**config.mk**
```make
export PLATFORM = ihp-sg13g2
export DESIGN_NAME = audio_adc_rx
export DESIGN_NICKNAME = d
export VERILOG_FILES = /design/src/rtl/audio_adc_rx.sv
export SDC_FILE = /design/constraint.sdc
export NUM_CORES = 1
export LEC_CHECK = 0
export ABC_AREA = 1
export BUFFER_PORTS_ARGS = -buffer_cell sg13g2_buf_4
export CORE_ASPECT_RATIO = 1.4
export CORE_MARGIN = 22
export CORE_UTILIZATION = 50
export DETAILED_ROUTE_END_ITERATION = 10
export GPL_TIMING_DRIVEN = 0
export PLACE_DENSITY = 0.76
export SLEW_MARGIN = 20
export SYNTH_ARGS = -nofsm -noshare
export SYNTH_HDL_FRONTEND = slang
export SYNTH_SLANG_ARGS = --single-unit
```
**constraint.sdc**
```tcl
create_clock -name Clk -period 1.7 [get_ports Clk]
set_clock_uncertainty 0.2 [all_clocks]
set_input_delay 0.085 -clock Clk [delete_from_list [all_inputs] [get_ports Clk]]
set_output_delay 0.085 -clock Clk [all_outputs]
set_load 0.05 [all_outputs]
```
**src/rtl/audio_adc_rx.sv**
```systemverilog
// audio_adc_rx: I2S receiver for the WM8731 ADC stream feeding the pedal board.
// Synchronizes BCLK/LRCK/DATA into Clk, deserializes one channel per frame
// MSB first, and emits a registered sample with a one-cycle valid strobe.
// Optional feature macro: AUDIO_RX_MONO_MIX_EN (output the average of left and right).
module audio_adc_rx #(
  parameter int WIDTH   = 16,
  parameter int CHANNEL = 0
) (
  input  logic             Clk,
  input  logic             Reset_n,
  input  logic             AUD_BCLK,
  input  logic             AUD_ADCLRCK,
  input  logic             AUD_ADCDAT,
  output logic [WIDTH-1:0] Signal_in,
  output logic             Sample_valid,
  output logic             Frame_err
);

  localparam int CW = $clog2(WIDTH + 1);

  typedef enum logic [1:0] {IDLE, SKIP, SHIFT, HOLD} state_t;

  state_t state;
  state_t next_state;

  // [0] and [1] form the synchronizer; [2] is the previous synced value for edge detection
  logic [2:0] bclk_sync;
  logic [2:0] lrck_sync;
  logic [1:0] data_sync;

  logic bclk_rise;
  logic lr_edge;
  logic data_bit;

  logic             channel;
  logic [CW-1:0]    bit_count;
  logic [WIDTH-2:0] shift_reg;
  logic [WIDTH-1:0] word;

  logic start_word;
  logic shift_en;
  logic word_done;
  logic short_err;

  assign bclk_rise = bclk_sync[1] & ~bclk_sync[2];
  assign lr_edge   = lrck_sync[1] ^ lrck_sync[2];
  assign data_bit  = data_sync[1];
  assign word      = {shift_reg, data_bit};

  // Bring the asynchronous codec pins into the Clk domain
  always_ff @(posedge Clk or negedge Reset_n) begin
    if (!Reset_n) begin
      bclk_sync <= '0;
      lrck_sync <= '0;
      data_sync <= '0;
    end else begin
      bclk_sync <= {bclk_sync[1:0], AUD_BCLK};
      lrck_sync <= {lrck_sync[1:0], AUD_ADCLRCK};
      data_sync <= {data_sync[0], AUD_ADCDAT};
    end
  end

  // Remember which channel the current half-frame belongs to
  always_ff @(posedge Clk or negedge Reset_n) begin
    if (!Reset_n) begin
      channel <= 1'b0;
    end else if (lr_edge) begin
      channel <= lrck_sync[1];
    end
  end

  // FSM state register
  always_ff @(posedge Clk or negedge Reset_n) begin
    if (!Reset_n) begin
      state <= IDLE;
    end else begin
      state <= next_state;
    end
  end

  // FSM next state; an LRCK edge always wins over a coincident BCLK rise
  always_comb begin
    next_state = state;
    case (state)
      IDLE:    if (lr_edge) next_state = SKIP;
      SKIP:    if (!lr_edge && bclk_rise) next_state = SHIFT;
      SHIFT: begin
        if (lr_edge) begin
          next_state = SKIP;
        end else if (word_done) begin
          next_state = HOLD;
        end
      end
      HOLD:    if (lr_edge) next_state = SKIP;
      default: next_state = IDLE;
    endcase
  end

  // FSM outputs: datapath strobes decoded from state and synced events
  always_comb begin
    start_word = 1'b0;
    shift_en   = 1'b0;
    word_done  = 1'b0;
    short_err  = 1'b0;
    case (state)
      SKIP: start_word = bclk_rise && !lr_edge;
      SHIFT: begin
        shift_en  = bclk_rise && !lr_edge;
        word_done = shift_en && (bit_count == CW'(WIDTH - 1));
        short_err = lr_edge;
      end
      default: ;
    endcase
  end

  // Bit counter and MSB-first shift register
  always_ff @(posedge Clk or negedge Reset_n) begin
    if (!Reset_n) begin
      bit_count <= '0;
      shift_reg <= '0;
    end else if (start_word) begin
      bit_count <= '0;
    end else if (shift_en) begin
      bit_count <= bit_count + 1'b1;
      shift_reg <= word[WIDTH-2:0];
    end
  end

`ifdef AUDIO_RX_MONO_MIX_EN
  logic [WIDTH-1:0] left_word;
  logic [WIDTH:0]   mix_sum;

  assign mix_sum = {left_word[WIDTH-1], left_word} + {word[WIDTH-1], word};

  // Keep the most recent completed left word for the mix
  always_ff @(posedge Clk or negedge Reset_n) begin
    if (!Reset_n) begin
      left_word <= '0;
    end else if (word_done && !channel) begin
      left_word <= word;
    end
  end

  // Right completion publishes the floor-average of left and right
  always_ff @(posedge Clk or negedge Reset_n) begin
    if (!Reset_n) begin
      Signal_in    <= '0;
      Sample_valid <= 1'b0;
      Frame_err    <= 1'b0;
    end else begin
      Sample_valid <= word_done && channel;
      Frame_err    <= short_err;
      if (word_done && channel) begin
        Signal_in <= mix_sum[WIDTH:1];
      end
    end
  end
`else
  localparam logic CHAN_SEL = (CHANNEL != 0);

  // Publish completed words of the selected channel only
  always_ff @(posedge Clk or negedge Reset_n) begin
    if (!Reset_n) begin
      Signal_in    <= '0;
      Sample_valid <= 1'b0;
      Frame_err    <= 1'b0;
    end else begin
      Sample_valid <= word_done && (channel == CHAN_SEL);
      Frame_err    <= short_err;
      if (word_done && (channel == CHAN_SEL)) begin
        Signal_in <= word;
      end
    end
  end
`endif

endmodule

```
**ihp-sg13g2_excerpts/config.mk**
```make
# Some lines of ihp-sg13g2/config.mk
# A value set with ?= is a default, which the design's own settings replace.
export DONT_USE_CELLS += \
sg13g2_lgcp_1 \
sg13g2_sighold \
sg13g2_slgcp_1 \
sg13g2_dfrbp_2
export IO_PLACER_V ?= Metal2
export IO_PLACER_H ?= Metal3
export CORE_MARGIN ?= 17.5
export PLACE_DENSITY ?= 0.65
export MIN_ROUTING_LAYER    ?= Metal2
export MAX_ROUTING_LAYER    ?= Metal5
```
**ihp-sg13g2_excerpts/tech.lef**
```lef
# Some lines of ihp-sg13g2/lef/sg13g2_tech.lef
LAYER Metal1
  TYPE ROUTING ;
  DIRECTION HORIZONTAL ;
  PITCH 0.42 ;
  WIDTH 0.16 ;
END Metal1
LAYER Metal2
  TYPE ROUTING ;
  DIRECTION VERTICAL ;
  PITCH 0.48 ;
  WIDTH 0.20 ;
END Metal2
LAYER Metal3
  TYPE ROUTING ;
  DIRECTION HORIZONTAL ;
  PITCH 0.42 ;
  WIDTH 0.20 ;
END Metal3
LAYER Metal4
  TYPE ROUTING ;
  DIRECTION VERTICAL ;
  PITCH 0.48 ;
  WIDTH 0.20 ;
END Metal4
LAYER Metal5
  TYPE ROUTING ;
  DIRECTION HORIZONTAL ;
  PITCH 0.42 ;
  WIDTH 0.20 ;
END Metal5
# Some lines of ihp-sg13g2/lef/sg13g2_stdcell.lef
SITE CoreSite
  CLASS CORE ;
  SIZE 0.48 BY 3.78 ;
END CoreSite
```
**ihp-sg13g2_excerpts/setRC.tcl**
```tcl
# Some lines of ihp-sg13g2/setRC.tcl
# kohm/um and pF/um, for estimates until the routed wires are extracted.
set_layer_rc -layer Metal2 -resistance 2.53519E-03 -capacitance 1.69121E-04
set_layer_rc -layer Metal3 -resistance 1.54329E-03 -capacitance 1.82832E-04
set_layer_rc -layer Metal4 -resistance 6.31424E-04 -capacitance 1.66454E-04
set_layer_rc -layer Metal5 -resistance 6.84051E-04 -capacitance 8.57431E-05
set_wire_rc -signal -resistance 2.07259E-03 -capacitance 1.73072E-04
set_wire_rc -clock -resistance 2.48603E-03 -capacitance 1.44812E-04
```
**ihp-sg13g2_excerpts/cells.lib**
```liberty
/* Excerpt of the cell library that the flow read, with its values unchanged. Cells: for some kinds
   of gate, the type with the most instances after synthesis of the first run. Some cells of the
   worst setup path after layout of the first run are included. Delay tables are given for some arcs
   of that path. The other tables are samples, cut to their first index points. Everything else is
   left out. */
/* ihp-sg13g2/lib/sg13g2_stdcell_typ_1p20V_25C.lib */
library (sg13g2_stdcell_typ_1p20V_25C) {
  delay_model : table_lookup;
  capacitive_load_unit (1,pf);
  leakage_power_unit : "1pW";
  time_unit : "1ns";
  voltage_unit : "1V";
  nom_temperature : 25;
  nom_voltage : 1.2;
  operating_conditions (sg13g2_stdcell_typ_1p20V_25C) {
    process : 1;
    temperature : 25;
    voltage : 1.2;
  }
  lu_table_template (TIMING_DELAY_7x7ds1) {
    variable_1 : input_net_transition;
    variable_2 : total_output_net_capacitance;
  }
  power_lut_template (passive_POWER_7x1ds1) {
    variable_1 : input_transition_time;
  }
  cell (sg13g2_dfrbpq_1) {
    area : 48.9888;
    cell_leakage_power : 510.516;
    pin (Q) {
      direction : "output";
      function : "IQ";
      max_capacitance : 0.3;
      timing () {
        related_pin : "CLK";
        timing_sense : non_unate;
        timing_type : rising_edge;
        cell_rise (TIMING_DELAY_7x7ds1) {
          index_1 ("0.0186, 0.0966, 0.174, 0.3294, 0.6408, 1.263, 2.5074");
          index_2 ("0.001, 0.0234, 0.039, 0.0648, 0.108, 0.18, 0.3");
          values ( \
            "0.156312, 0.221556, 0.264872, 0.336742, 0.456284, 0.655461, 0.98727", \
            "0.193883, 0.259702, 0.303134, 0.374646, 0.494267, 0.693571, 1.02603", \
            "0.219552, 0.28525, 0.328671, 0.400172, 0.519756, 0.718981, 1.05283", \
            "0.258003, 0.323679, 0.367198, 0.438686, 0.558207, 0.75734, 1.0894", \
            "0.313349, 0.378983, 0.422406, 0.494019, 0.613563, 0.812697, 1.14462", \
            "0.389671, 0.455303, 0.498808, 0.570266, 0.689911, 0.889149, 1.22102", \
            "0.492522, 0.55849, 0.601935, 0.673454, 0.793027, 0.992345, 1.32417" \
          );
        }
      }
    }
    pin (CLK) {
      direction : "input";
      capacitance : 0.00276968;
      internal_power () {
        rise_power (passive_POWER_7x1ds1) {
          index_1 ("0.0186, 0.0966");
          values ( \
            "0.0110468, 0.0106605" \
          );
        }
      }
    }
    pin (D) {
      direction : "input";
      capacitance : 0.00141962;
    }
    pin (RESET_B) {
      direction : "input";
      capacitance : 0.00508666;
    }
    ff (IQ,IQN) {
      clear : "RESET_B'";
      clocked_on : "CLK";
      next_state : "D";
    }
  }
  cell (sg13g2_nand2_1) {
    area : 7.2576;
    cell_leakage_power : 81.2456;
    pin (Y) {
      direction : "output";
      function : "!(A*B)";
      max_capacitance : 0.3;
    }
    pin (A) {
      direction : "input";
      capacitance : 0.00288593;
    }
    pin (B) {
      direction : "input";
      capacitance : 0.00297812;
    }
  }
  cell (sg13g2_nand2_2) {
    area : 10.8864;
    pin (Y) {
      direction : "output";
      function : "!(A*B)";
      max_capacitance : 0.6;
      timing () {
        related_pin : "A";
        timing_sense : negative_unate;
        timing_type : combinational;
        cell_fall (TIMING_DELAY_7x7ds1) {
          index_1 ("0.0186, 0.0966, 0.174, 0.3294, 0.6408, 1.263, 2.5074");
          index_2 ("0.001, 0.0468, 0.078, 0.1296, 0.216, 0.36, 0.6");
          values ( \
            "0.027759, 0.128487, 0.194985, 0.3049, 0.488909, 0.795165, 1.30555", \
            "0.0486642, 0.169885, 0.237191, 0.347275, 0.531201, 0.837848, 1.34838", \
            "0.0604594, 0.205843, 0.277278, 0.388975, 0.572965, 0.879277, 1.39052", \
            "0.0763355, 0.262417, 0.345925, 0.467489, 0.655471, 0.962134, 1.4726", \
            "0.099341, 0.346731, 0.452737, 0.598365, 0.809961, 1.12933, 1.64114", \
            "0.131764, 0.467953, 0.607116, 0.796369, 1.05556, 1.42464, 1.97195", \
            "0.178595, 0.631576, 0.82412, 1.07624, 1.41814, 1.88283, 2.53313" \
          );
        }
      }
    }
    pin (A) {
      direction : "input";
      capacitance : 0.00559162;
    }
    pin (B) {
      direction : "input";
      capacitance : 0.00571313;
    }
  }
  cell (sg13g2_o21ai_1) {
    area : 9.072;
    cell_leakage_power : 126.64;
    pin (Y) {
      direction : "output";
      function : "!((A1+A2)*B1)";
      max_capacitance : 0.3;
      timing () {
        related_pin : "A2";
        timing_sense : negative_unate;
        timing_type : combinational;
        cell_rise (TIMING_DELAY_7x7ds1) {
          index_1 ("0.0186, 0.0966, 0.174, 0.3294, 0.6408, 1.263, 2.5074");
          index_2 ("0.001, 0.0234, 0.039, 0.0648, 0.108, 0.18, 0.3");
          values ( \
            "0.0584838, 0.216364, 0.323736, 0.501108, 0.797254, 1.29094, 2.11355", \
            "0.0878974, 0.251992, 0.359716, 0.537206, 0.834034, 1.32767, 2.1505", \
            "0.108542, 0.286795, 0.394957, 0.572486, 0.869307, 1.3633, 2.186", \
            "0.138326, 0.351492, 0.466028, 0.646014, 0.942668, 1.43697, 2.25916", \
            "0.182284, 0.454787, 0.590403, 0.787454, 1.09313, 1.58775, 2.4096", \
            "0.246029, 0.602823, 0.773941, 1.01491, 1.36082, 1.8818, 2.7062", \
            "0.341258, 0.812032, 1.03885, 1.34698, 1.78162, 2.39048, 3.28783" \
          );
        }
      }
    }
    pin (A1) {
      direction : "input";
      capacitance : 0.00337155;
    }
    pin (A2) {
      direction : "input";
      capacitance : 0.0033406;
    }
    pin (B1) {
      direction : "input";
      capacitance : 0.00320963;
    }
  }
}
```
# Use of the excerpt's cells after synthesis of the first run
# lib_cell n area_um2
set synth_cells_by_type {}
lappend synth_cells_by_type {dfrbpq_1 49 2400.5}
lappend synth_cells_by_type {nand2_1 41 297.6}
lappend synth_cells_by_type {o21ai_1 33 299.4}
lappend synth_cells_by_type {nand2_2 2 21.8}
lappend synth_cells_by_type {{types not in the excerpt (12)} 61 473.6}
lappend synth_cells_by_type {total 186 3492.7}

# Slew, load and delay along the final worst setup path of the first run
# With extracted wires. A load is pins plus wire; the timer also models wire resistance, so a delay can differ from the table's value at that load.
dict set report layout_launch {
  kind {register to register}
  launch_clk_at_ns 0.2226
}
# lib_cell arc edge_in_out wire_delay_in_ns input_transition_ns output_load_pF arc_delay_ns t_out_ns
set layout_arcs {}
lappend layout_arcs {dfrbpq_1 {CLK -> Q} {rise -> rise} 0.0000 0.0439 0.0098 0.1940 0.4167}
lappend layout_arcs {nand2_1 {B -> Y} {rise -> fall} 0.0001 0.0492 0.0095 0.0820 0.4987}
lappend layout_arcs {nor2b_1 {A -> Y} {fall -> rise} 0.0001 0.0680 0.0179 0.1559 0.6547}
lappend layout_arcs {nand3_1 {A -> Y} {rise -> fall} 0.0003 0.1656 0.0182 0.2104 0.8653}
lappend layout_arcs {nor2_2 {A -> Y} {fall -> rise} 0.0003 0.1871 0.0109 0.1147 0.9804}
lappend layout_arcs {nand2_2 {A -> Y} {rise -> fall} 0.0002 0.0776 0.0279 0.1116 1.0921}
lappend layout_arcs {buf_4 {A -> X} {fall -> fall} 0.0002 0.0996 0.0183 0.1129 1.2052}
lappend layout_arcs {buf_1 {A -> X} {fall -> fall} 0.0004 0.0307 0.0412 0.1529 1.3585}
lappend layout_arcs {o21ai_1 {A2 -> Y} {fall -> rise} 0.0003 0.1323 0.0044 0.1233 1.4821}
dict set report layout_path_end {
  arrival_ns 1.4821
  required_ns 1.5910
  setup_slack_ns 0.1088
}

==> summary.md, run 1 <==
| Metric | Value |
|---|---|
| Status | `finished, final reports clean` |
| Overall die height | `approximately 140 µm` |
| Class of the worst hold path | `flop to flop` |
| Clock buffer depth | `2` |
| Part of the cycle the worst path needs | `0.9360` |
| WL per Instance | `approximately 22 µm` |
| Post-Syn Nets | `between 150 and 200` |
| Critical path endpoint category | `flop` |
| VDD IR max | `roughly 4200 µV` |
| Max reg flops | `16` |
| Post-synthesis mux area share | `0` |
| CTS root buf | `buf_4` |
| Cell Area, Placed | `approximately 4000 µm²` |
| Clk sink count | `49` |
| Final HPWL DP | `3942 µm` |
| Worst-path maximum fanout | `8` |
| Pre-Repair DR Iteration Count | `4` |
| Sequential-to-total area share from yosys stat | `0.6873` |
| Vias in the first global route | `1368` |
| Area of the core | `around 6600 µm²` |
| Leakage | `about 180 nW` |
| Clk pin slew, worst setup/hold paths | `0.05 ns` |
| Synth area leader | `dfrbpq_1` |
| WS Path Type | `flop to flop` |
| Hold slack | `0.001227 ns` |
| Compound-Gate Fraction of Synth Area | `0.09610` |
| RePlAce Congestion | `between 0.4 and 0.5` |
| Row count | `25` |
| Skew-Pair Late Insertion Delay | `0.23 ns` |
| Top post-synthesis cells by area | `dfrbpq_1 (69%), o21ai_1 (8.6%), nand2_1 (8.5%)` |
| Library cells used by synthesis | `16` |
| First-pass GRT wire length | `8236 µm` |
| Drt via density | `roughly 5.4` |
| Post-layout util | `0.6299` |
| Max-fanout violation count | `0` |
| Max cap viols | `0` |
| Critical Path RT | `around 1.6 ns` |
| Post-synthesis instance area | `about 3500 µm²` |
| Syn avg cell area | `18.78 µm²` |
| # setup viols final | `0` |
| Simple-gate share of the synthesized area | `0.1532` |
| Initial antenna violation count | `0` |
| Setup TNS | `0 ns` |
| Pwr dens | `approximately 560 nW/µm²` |
| Arrival @ worst endpoint | `~1.5 ns` |
| Layout area overhead | `19.43%` |
| Die X | `about 110 µm` |
| XOR/XNOR Fraction of Synth Area | `0.004156` |
| Initial drt markers | `between 70 and 80` |
| Worst-margin pin slew | `0.2304 ns` |
| Grt ovf | `0` |
| Final Cell Area | `approximately 4200 µm²` |
| Minimum clock period after layout | `around 1.6 ns` |
| IO Pins | `23` |
| Top cell type's share of synthesized area | `0.6873` |
| Post-CTS sizing | `0` |
| Die ar. | `between 15000 and 20000 µm²` |
| Main combinational cell family by area after synthesis | `simple AND/OR/NAND/NOR gates` |
| WL final | `5317 µm` |
| DRT antenna net count | `0` |
| Fmax | `around 630 MHz` |
| Total number of vias | `approximately 1300` |
| Nets | `244` |
| TritonCTS clock tree | `built` |
| Port buffer count | `22` |
| # diodes | `0` |
| Share of layout cells above drive strength 1 | `0.1557` |
| Fin. max-slew vios | `0` |
| Hold Vio Cnt, Final | `0` |
| Initial Util | `0.5274` |
| Largest net degree at the start of global routing | `9` |
| CTS buffer count | `9` |
| Ys Warns | `1` |
| N_taps | `0` |
| Global Route Usage Sum | `0.04881` |
| Max-slew headroom | `0.9081` |
| Worst setup SP type | `flop` |
| DRC | `0` |
| Overall power | `~2.3 mW` |
| Most frequent cells in the layout | `dfrbpq_1 (49), nand2_1 (41), buf_4 (34)` |
| Synthesized netlist cell count | `approximately 190` |
| Synth Register Bits | `roughly 50` |
| H-tree depth | `3` |
| Most common cell after layout, fill and taps aside | `dfrbpq_1` |
==> cells in the mapped netlist <==
| cell type | count |
|---|---|
| o21ai_1 | 33 |
| a21oi_1 | 4 |
| buf_4 | 3 |
| nor2_1 | 5 |
| nor2_2 | 2 |
| nor2b_1 | 6 |
| nand3_1 | 5 |
| dfrbpq_1 | 49 |
| buf_1 | 3 |
| xor2_1 | 1 |
| inv_1 | 26 |
| nand2_1 | 41 |
| nor3_1 | 3 |
| nand2b_1 | 2 |
| nand2_2 | 2 |
| nand3b_1 | 1 |
==> kinds of logic (layout without fill, tap and decap cells) <==
kind of cell / count (synthesis) / in the layout
AOI/OAI and AO/OA: 37 / 37
xor gates and xnor gates: 1 / 1
buffers and inverters: 32 / 90
DFF: 49 / 49
and+or+nand+nor: 67 / 67
==> where the power goes <==
| group | switching (mW) | internal, mW | total (mW) |
|---|---|---|---|
| clock | 0.243 | 0.207 | 0.451 |
| combinational | 0.110 | 0.0810 | 0.191 |
| sequential | 0.0276 | 1.66 | 1.69 |
| total | 0.381 | 1.95 | 2.33 |
==> final timing paths <==
kind | startpoint | end | slack, ns | cells after the start
worst max register to register | bit_count[1] | Signal_in[7] | 0.11 | 8
worst min register to register | data_sync[0] | data_sync[1] | 0.001 | 0
min in group asynchronous | Reset_n | channel | 0.10 | 2
worst max-delay path | bit_count[1] | Signal_in[7] | 0.11 | 8
max in group asynchronous | Reset_n | Signal_in[11] | 0.91 | 3
worst min-delay path | data_sync[0] | data_sync[1] | 0.001 | 0
==> critical path, cell delays in order (launching register included) <==
cell      delay (ns)
dfrbpq_1        0.19
nand2_1         0.08
nor2b_1         0.16
nand3_1         0.21
nor2_2          0.11
nand2_2         0.11
buf_4           0.11
buf_1           0.15
o21ai_1         0.12
==> through the flow <==
step / setup WS, ns / cells
2_1_floorplan: 0.5199 / 186
3_3_place_gp: 0.3550 / 208
3_5_place_dp: 0.1424 / 222
4_1_cts: 0.1045 / 243
5_1_grt: -0.008686 / 244
6_report: 0.1088 / 244
==> routing by layer <==
layer / track usage / wire length [µm] / vias to the layer above
Metal5: 0 / 0 / -
Metal4: 0 / 103 / 0
Metal3: 0.06703 / 2072 / 17
Metal2: 0.1369 / 3141 / 551
Metal1: - / - / 744
==> timing repair <==
action	in CTS	in global routing
setup buffers	0	1
hold buffers	5	0
hold endpoints to repair	5	0
endpoints found under the setup margin	0	8
==> cell type report <==
cell class                 count  area [µm²]
timing repair buffer          42       509.8
inverter                      26       141.5
sequential                    49        2400
clock buffer                   9       130.6
clock inverter                 7       38.10
fill                         328        2451
multi-input combinational    105       885.4
buffer                         6       65.32
(Power assumes the default switching activity.)
==> run 2, diff against run 1 <==
--- a/config.mk
+++ b/config.mk
@@ -9,10 +9,10 @@
 export BUFFER_PORTS_ARGS = -buffer_cell sg13g2_buf_4
 export CORE_ASPECT_RATIO = 1.4
 export CORE_MARGIN = 22
-export CORE_UTILIZATION = 50
+export CORE_UTILIZATION = 39
 export DETAILED_ROUTE_END_ITERATION = 10
 export GPL_TIMING_DRIVEN = 0
-export PLACE_DENSITY = 0.76
+export PLACE_DENSITY = 0.62
 export SLEW_MARGIN = 20
 export SYNTH_ARGS = -nofsm -noshare
 export SYNTH_HDL_FRONTEND = slang
==> summary.md, run 2 (same netlist as run 1, synthesis figures left out) <==
| Metric | Value |
|---|---|
| Status | `finished, final reports clean` |
| Clock buffer depth | `2 (unchanged)` |
| Arrival @ worst endpoint | `1.40 ns (-0.08 ns)` |
| Max cap viols | `0 (unchanged)` |
| DRC | `0 (unchanged)` |
| Most frequent cells in the layout | `dfrbpq_1 (49), nand2_1 (41), buf_4 (34)` |
| Skew-Pair Late Insertion Delay | `0.23 ns (about the same)` |
| Class of the worst hold path | `flop to flop` |
| Reg2reg path depth | `8 (unchanged)` |
| Final HPWL DP | `4141 µm (+5.1%)` |
| DRT antenna net count | `0 (unchanged)` |
| Pwr dens | `555.7 nW/µm² (-0.57%)` |
| IO Pins | `23 (unchanged)` |
| WS Path Type | `flop to flop` |
| Die X | `124.0 µm (+8.2%)` |
| Initial drt markers | `50 (-37%)` |
| Share of layout cells above drive strength 1 | `0.1545 (-0.001266)` |
| Drt via density | `5.557 (+3.3%)` |
| Hold Vio Cnt, Final | `0 (unchanged)` |
| Max-fanout violation count | `0 (unchanged)` |
| Critical Path RT | `1.59 ns (about the same)` |
| Largest net degree at the start of global routing | `9 (unchanged)` |
| CTS root buf | `buf_4` |
| Clk sink count | `49 (unchanged)` |
| Grt ovf | `0 (unchanged)` |
| RSZ-0062 raised after global routing | `false` |
| Post-CTS sizing | `0 (unchanged)` |
| Overall die height | `156.0 µm (+9.2%)` |
| Max-slew headroom | `0.9066 (-0.001522)` |
| Max reg flops | `16 (unchanged)` |
| Global Route Usage Sum | `0.04376 (-0.005052)` |
| Part of the cycle the worst path needs | `0.8856 (-0.05036)` |
| Overall power | `2.331 mW (about the same)` |
| Most common cell after layout, fill and taps aside | `dfrbpq_1` |
| TritonCTS clock tree | `built` |
| Initial antenna violation count | `0 (unchanged)` |
| Vias in the first global route | `1386 (+1.3%)` |
| VDD IR max | `2812 µV (-33%)` |
| Clk pin slew, worst setup/hold paths | `0.05 ns (about the same)` |
| N_taps | `0 (unchanged)` |
| Leakage | `299.9 nW (+68%)` |
| Worst setup SP type | `flop` |
| Minimum clock period after layout | `1.506 ns (-0.08562 ns)` |
| Hold path cells | `0 (unchanged)` |
| Hold endpoint | `lrck_sync[1]` |
| Nets | `246 (+0.82%)` |
| Worst-path maximum fanout | `8 (unchanged)` |
| Port buffer count | `22 (unchanged)` |
| Critical path endpoint category | `flop` |
| Initial Util | `0.3999 (-0.1275)` |
| Setup TNS | `0 ns (unchanged)` |
| R2r setup slk | `0.19 ns (+0.09 ns)` |
| Reg-to-reg endpoint | `Signal_in[5]` |
| Fillers | `540 (+65%)` |
| Layout area overhead | `20.10%` |
| Die ar. | `19340 µm² (+18%)` |
| WL per Instance | `22.33 µm (+2.5%)` |
| Row count | `29 (+16%)` |
| First-pass GRT wire length | `9014 µm (+9.4%)` |
| Worst-margin pin slew | `0.2342 ns (+0.003816 ns)` |
| CTS buffer count | `9 (unchanged)` |
| # diodes | `0 (unchanged)` |
| Worst Setup SP | `bit_count[0]` |
| Fmax | `664.2 MHz (+5.7%)` |
| RePlAce Congestion | `0.4730 (-1.8%)` |
| WL final | `5494 µm (+3.3%)` |
| H-tree depth | `3 (unchanged)` |
| Area of the core | `8735 µm² (+32%)` |
| Fin. max-slew vios | `0 (unchanged)` |
| R2R Path Start | `bit_count[0]` |
| Total number of vias | `1367 (+4.2%)` |
| Min-Delay Startpoint | `lrck_sync[0]` |
| Pre-Repair DR Iteration Count | `4 (unchanged)` |
| # setup viols final | `0 (unchanged)` |
-- run 2: cell types whose count changed in the layout (fill, tap and decap cells not counted), sizes merged --
cell,previous run,this run
dlygate4sd3,5,6
buf,52,53
-- run 2: layout make-up --
cell class              instances  area [µm²]  area share
inverters                      26       141.5     0.03374
clock buffers                   9       130.6     0.03114
repair buffers                 44       533.4      0.1272
clock inverters                 7       38.10    0.009083
multi-input cells             105       885.4      0.2111
flip-flops and latches         49        2400      0.5722
plain buffers                   6       65.32     0.01557
-- run 2: metal layers --
metal   track usage  wire (µm)  part of all wire
Metal2       0.1237       3340              0.61
Metal3      0.06025       2114              0.38
Metal4            0         39            0.0071
Metal5            0          0                 0
-- run 2: stage by stage --
step                      setup WS [ns]  hold slack, ns  instances  cell area [µm²]    util
after floorplan                  0.5199        -0.08277        186             3493       -
after global placement           0.3414        -0.02325        208             3812  0.4364
after detailed placement         0.1500        -0.02283        222             3914  0.4481
after CTS                        0.1284        0.001688        244             4180  0.4786
after global routing            0.06097        0.009925        246             4195  0.4803
final                            0.1944        0.002372        246             4195  0.4803
-- run 2: worst max-delay path, stage by stage (launching register included) --
cell	delay, ns
dfrbpq_1	0.20
nand2_1	0.07
nor2b_1	0.14
nand3_1	0.18
nor2_2	0.09
nand2_2	0.10
buf_4	0.11
buf_1	0.15
o21ai_1	0.13
-- run 2: worst max-delay path by stage --
stage                                to  slack [ns]  cells past startpoint
final                      Signal_in[5]        0.19                      8
after global routing      Signal_in[10]        0.06                      8
after CTS                  Signal_in[5]        0.13                      9
after detailed placement   Signal_in[5]        0.15                      9
after global placement     Signal_in[9]        0.34                      8
after floorplan           Signal_in[10]        0.52                      9
-- run 2: repair_timing --
| action | CTS | global route |
|---|---|---|
| setup buffers | 0 | 2 |
| endpoints found under the hold margin | 7 | 0 |
| setup endpoints to repair | 0 | 6 |
| hold buffers | 6 | 0 |
-- run 2: power breakdown --
part           switching (mW)  total, mW  internal [mW]
Clock                   0.246      0.454          0.207
Sequential             0.0250       1.69           1.66
Combinational           0.108      0.190         0.0825
==> run 3, diff against run 2 <==
--- a/config.mk
+++ b/config.mk
@@ -9,10 +9,10 @@
 export BUFFER_PORTS_ARGS = -buffer_cell sg13g2_buf_4
 export CORE_ASPECT_RATIO = 1.4
 export CORE_MARGIN = 22
-export CORE_UTILIZATION = 39
+export CORE_UTILIZATION = 49
 export DETAILED_ROUTE_END_ITERATION = 10
 export GPL_TIMING_DRIVEN = 0
-export PLACE_DENSITY = 0.62
+export PLACE_DENSITY = 0.77
 export SLEW_MARGIN = 20
 export SYNTH_ARGS = -nofsm -noshare
 export SYNTH_HDL_FRONTEND = slang
==> constraint.sdc (replaced) <==
create_clock -name Clk -period 1.3 [get_ports Clk]
set_clock_uncertainty 0.2 [all_clocks]
set_input_delay 0.065 -clock Clk [delete_from_list [all_inputs] [get_ports Clk]]
set_output_delay 0.065 -clock Clk [all_outputs]
set_load 0.05 [all_outputs]
==> summary.md, run 3 (same netlist as run 1, synthesis figures left out) <==
| Metric | Value |
|---|---|
| RePlAce Congestion | `0.4734 (about the same)` |
| Layout area overhead | `27.79%` |
| DRC | `0 (unchanged)` |
| Part of the cycle the worst path needs | `1.036 (+0.1503)` |
| Fmax | `742.5 MHz (+12%)` |
| Worst-path maximum fanout | `8 (unchanged)` |
| IO Pins | `23 (unchanged)` |
| Max reg flops | `16 (unchanged)` |
| TritonCTS clock tree | `built` |
| Setup slack after layout | `-0.04672 ns (-0.2411 ns)` |
| Nets | `262 (+6.5%)` |
| Critical path endpoint category | `flop` |
| Clk sink count | `49 (unchanged)` |
| Worst-margin pin slew | `0.2473 ns (+0.01305 ns)` |
| Fin. max-slew vios | `0 (unchanged)` |
| Minimum clock period after layout | `1.347 ns (-0.1589 ns)` |
| Metal4 routed wirelength | `127 µm (+230%)` |
| Drt via density | `5.550 (-0.13%)` |
| CP peak stage delay | `0.20 ns (about the same)` |
| First-pass GRT wire length | `9151 µm (+1.5%)` |
| Area of the core | `6982 µm² (-20%)` |
| DRT antenna net count | `0 (unchanged)` |
| CTS buffer count | `9 (unchanged)` |
| H-tree depth | `3 (unchanged)` |
| Failing checks | `negative hold slack, negative setup slack` |
| Class of the worst hold path | `flop to flop` |
| Vias in the first global route | `1465 (+5.7%)` |
| Setup WS pre-CTS | `-0.2514 ns (-0.4013 ns)` |
| CP max stage cell | `dfrbpq_2` |
| Grt ovf | `0 (unchanged)` |
| Clk pin slew, worst setup/hold paths | `0.05 ns (about the same)` |
| VDD IR max | `8096 µV (+190%)` |
| Status | `finished, violations left` |
| Skew-Pair Late Insertion Delay | `0.23 ns (about the same)` |
| Pwr dens | `699.6 nW/µm² (+26%)` |
| Cell Area, Placed | `3914 µm² (unchanged)` |
| Critical path's top delay family | `simple AND/OR/NAND/NOR gates` |
| Clock buffer depth | `2 (unchanged)` |
| WL per Instance | `22.65 µm (+1.4%)` |
| Initial antenna violation count | `0 (unchanged)` |
| Pre-Repair DR Iteration Count | `4 (unchanged)` |
| Most frequent cells in the layout | `dfrbpq_1 (46), nand2_1 (40), buf_4 (36)` |
| Hold Vio Cnt, Final | `3 (+3)` |
| Arrival @ worst endpoint | `1.26 ns (-0.14 ns)` |
| # diodes | `0 (unchanged)` |
| Worst-path cell chain | `inv_2 > nor2_2 > nor2b_2 > nand2_2 > nor2_2 > nand2_2 > buf_4 > buf_4 > nand2_1 > o21ai_1` |
| Worst Path Buf+Inv | `3 (+1)` |
| Largest net degree at the start of global routing | `9 (unchanged)` |
| # setup viols final | `24 (+24)` |
| Most common cell after layout, fill and taps aside | `dfrbpq_1` |
| Initial drt markers | `105 (+110%)` |
| Max cap viols | `0 (unchanged)` |
| WL final | `5934 µm (+8.0%)` |
| Overall power | `3.123 mW (+34%)` |
| Row count | `26 (-10%)` |
| Global Route Usage Sum | `0.05085 (+0.007096)` |
| Port buffer count | `22 (unchanged)` |
| Total number of vias | `1454 (+6.4%)` |
| Worst setup SP type | `flop` |
| Final HPWL DP | `4049 µm (-2.2%)` |
| Max-fanout violation count | `0 (unchanged)` |
| Die X | `115.4 µm (-7.0%)` |
| CTS root buf | `buf_4` |
| Max-slew headroom | `0.9014 (-0.005204)` |
| Critical Path RT | `1.21 ns (-0.38 ns)` |
| Initial Util | `0.5003 (+0.1004)` |
| Leakage | `190.1 nW (-37%)` |
| Die ar. | `16600 µm² (-14%)` |
| WS Path Type | `flop to flop` |
| Metal2 wire length | `3567 µm (+6.8%)` |
| RSZ-0062 raised after global routing | `true` |
| Final Cell Area | `4463 µm² (+6.4%)` |
| Share of layout cells above drive strength 1 | `0.2252 (+0.07072)` |
| Hold slack | `-0.003748 ns (-0.006120 ns)` |
| Overall die height | `143.9 µm (-7.7%)` |
| N_taps | `0 (unchanged)` |
| DR WL Metal3 | `2239 µm (+5.9%)` |
-- run 3: cell count changes in the layout (fill, tap and decap cells not counted), sizes merged --
cell,delta
buf,+18
dlygate4sd3,-2
-- run 3: what timing repair did --
item                                    CTS  global route
hold endpoints to repair                  8             0
pin swaps                                 3            10
hold buffers                              4             0
gates resized for setup                  16            18
setup buffers                             9            12
endpoints found under the setup margin   31            34
-- run 3: where the power goes --
part / internal, mW / switching, mW
Combinational: 0.140 / 0.165
Clock: 0.271 / 0.328
Sequential: 2.18 / 0.0378
Total: 2.59 / 0.531
-- run 3: layout make-up --
type                       count  area, µm²
buffer                         6      88.91
inverter                      26      145.2
multi-input combinational    105      896.3
clock buffer                   9      130.6
clock inverter                 7      38.10
sequential                    49       2406
fill                         331       2518
timing repair buffer          60      758.4
-- run 3: per-stage QoR --
| step | std cells | util | TNS (ns) |
|---|---|---|---|
| finish | 262 | 0.6393 | -0.5839 |
| global route | 262 | 0.6393 | -2.293 |
| CTS | 251 | 0.6107 | 0 |
| detailed placement | 222 | 0.5606 | -4.649 |
| global placement | 208 | 0.5460 | -0.3932 |
| floorplan | 186 | - | 0 |
-- run 3: routing by layer --
| metal | vias to the layer above | part of all wire | track usage |
|---|---|---|---|
| Metal1 | 776 | - | - |
| Metal4 | 0 | 0.021 | 0 |
| Metal5 | - | 0 | 0 |
| Metal3 | 28 | 0.38 | 0.06844 |
| Metal2 | 650 | 0.60 | 0.1481 |
-- run 3: worst register-to-register path: stages, from the launching register on --
cell      delay [ns]
dfrbpq_2        0.20
inv_2           0.03
nor2_2          0.09
nor2b_2         0.15
nand2_2         0.08
nor2_2          0.07
nand2_2         0.11
buf_4           0.12
buf_4           0.10
nand2_1         0.04
o21ai_1         0.05
-- run 3: worst paths after layout --
path | to | depth (start not counted) | start | slack (ns)
worst max register to register | Signal_in[1] | 10 | state[1] | -0.05
worst min-delay path | lrck_sync[1] | 0 | lrck_sync[0] | -0.004
worst min register to register | lrck_sync[1] | 0 | lrck_sync[0] | -0.004
worst max-delay path | Signal_in[1] | 10 | state[1] | -0.05
min in group asynchronous | bit_count[3] | 3 | Reset_n | 0.33
max in group asynchronous | bit_count[1] | 4 | Reset_n | 0.25
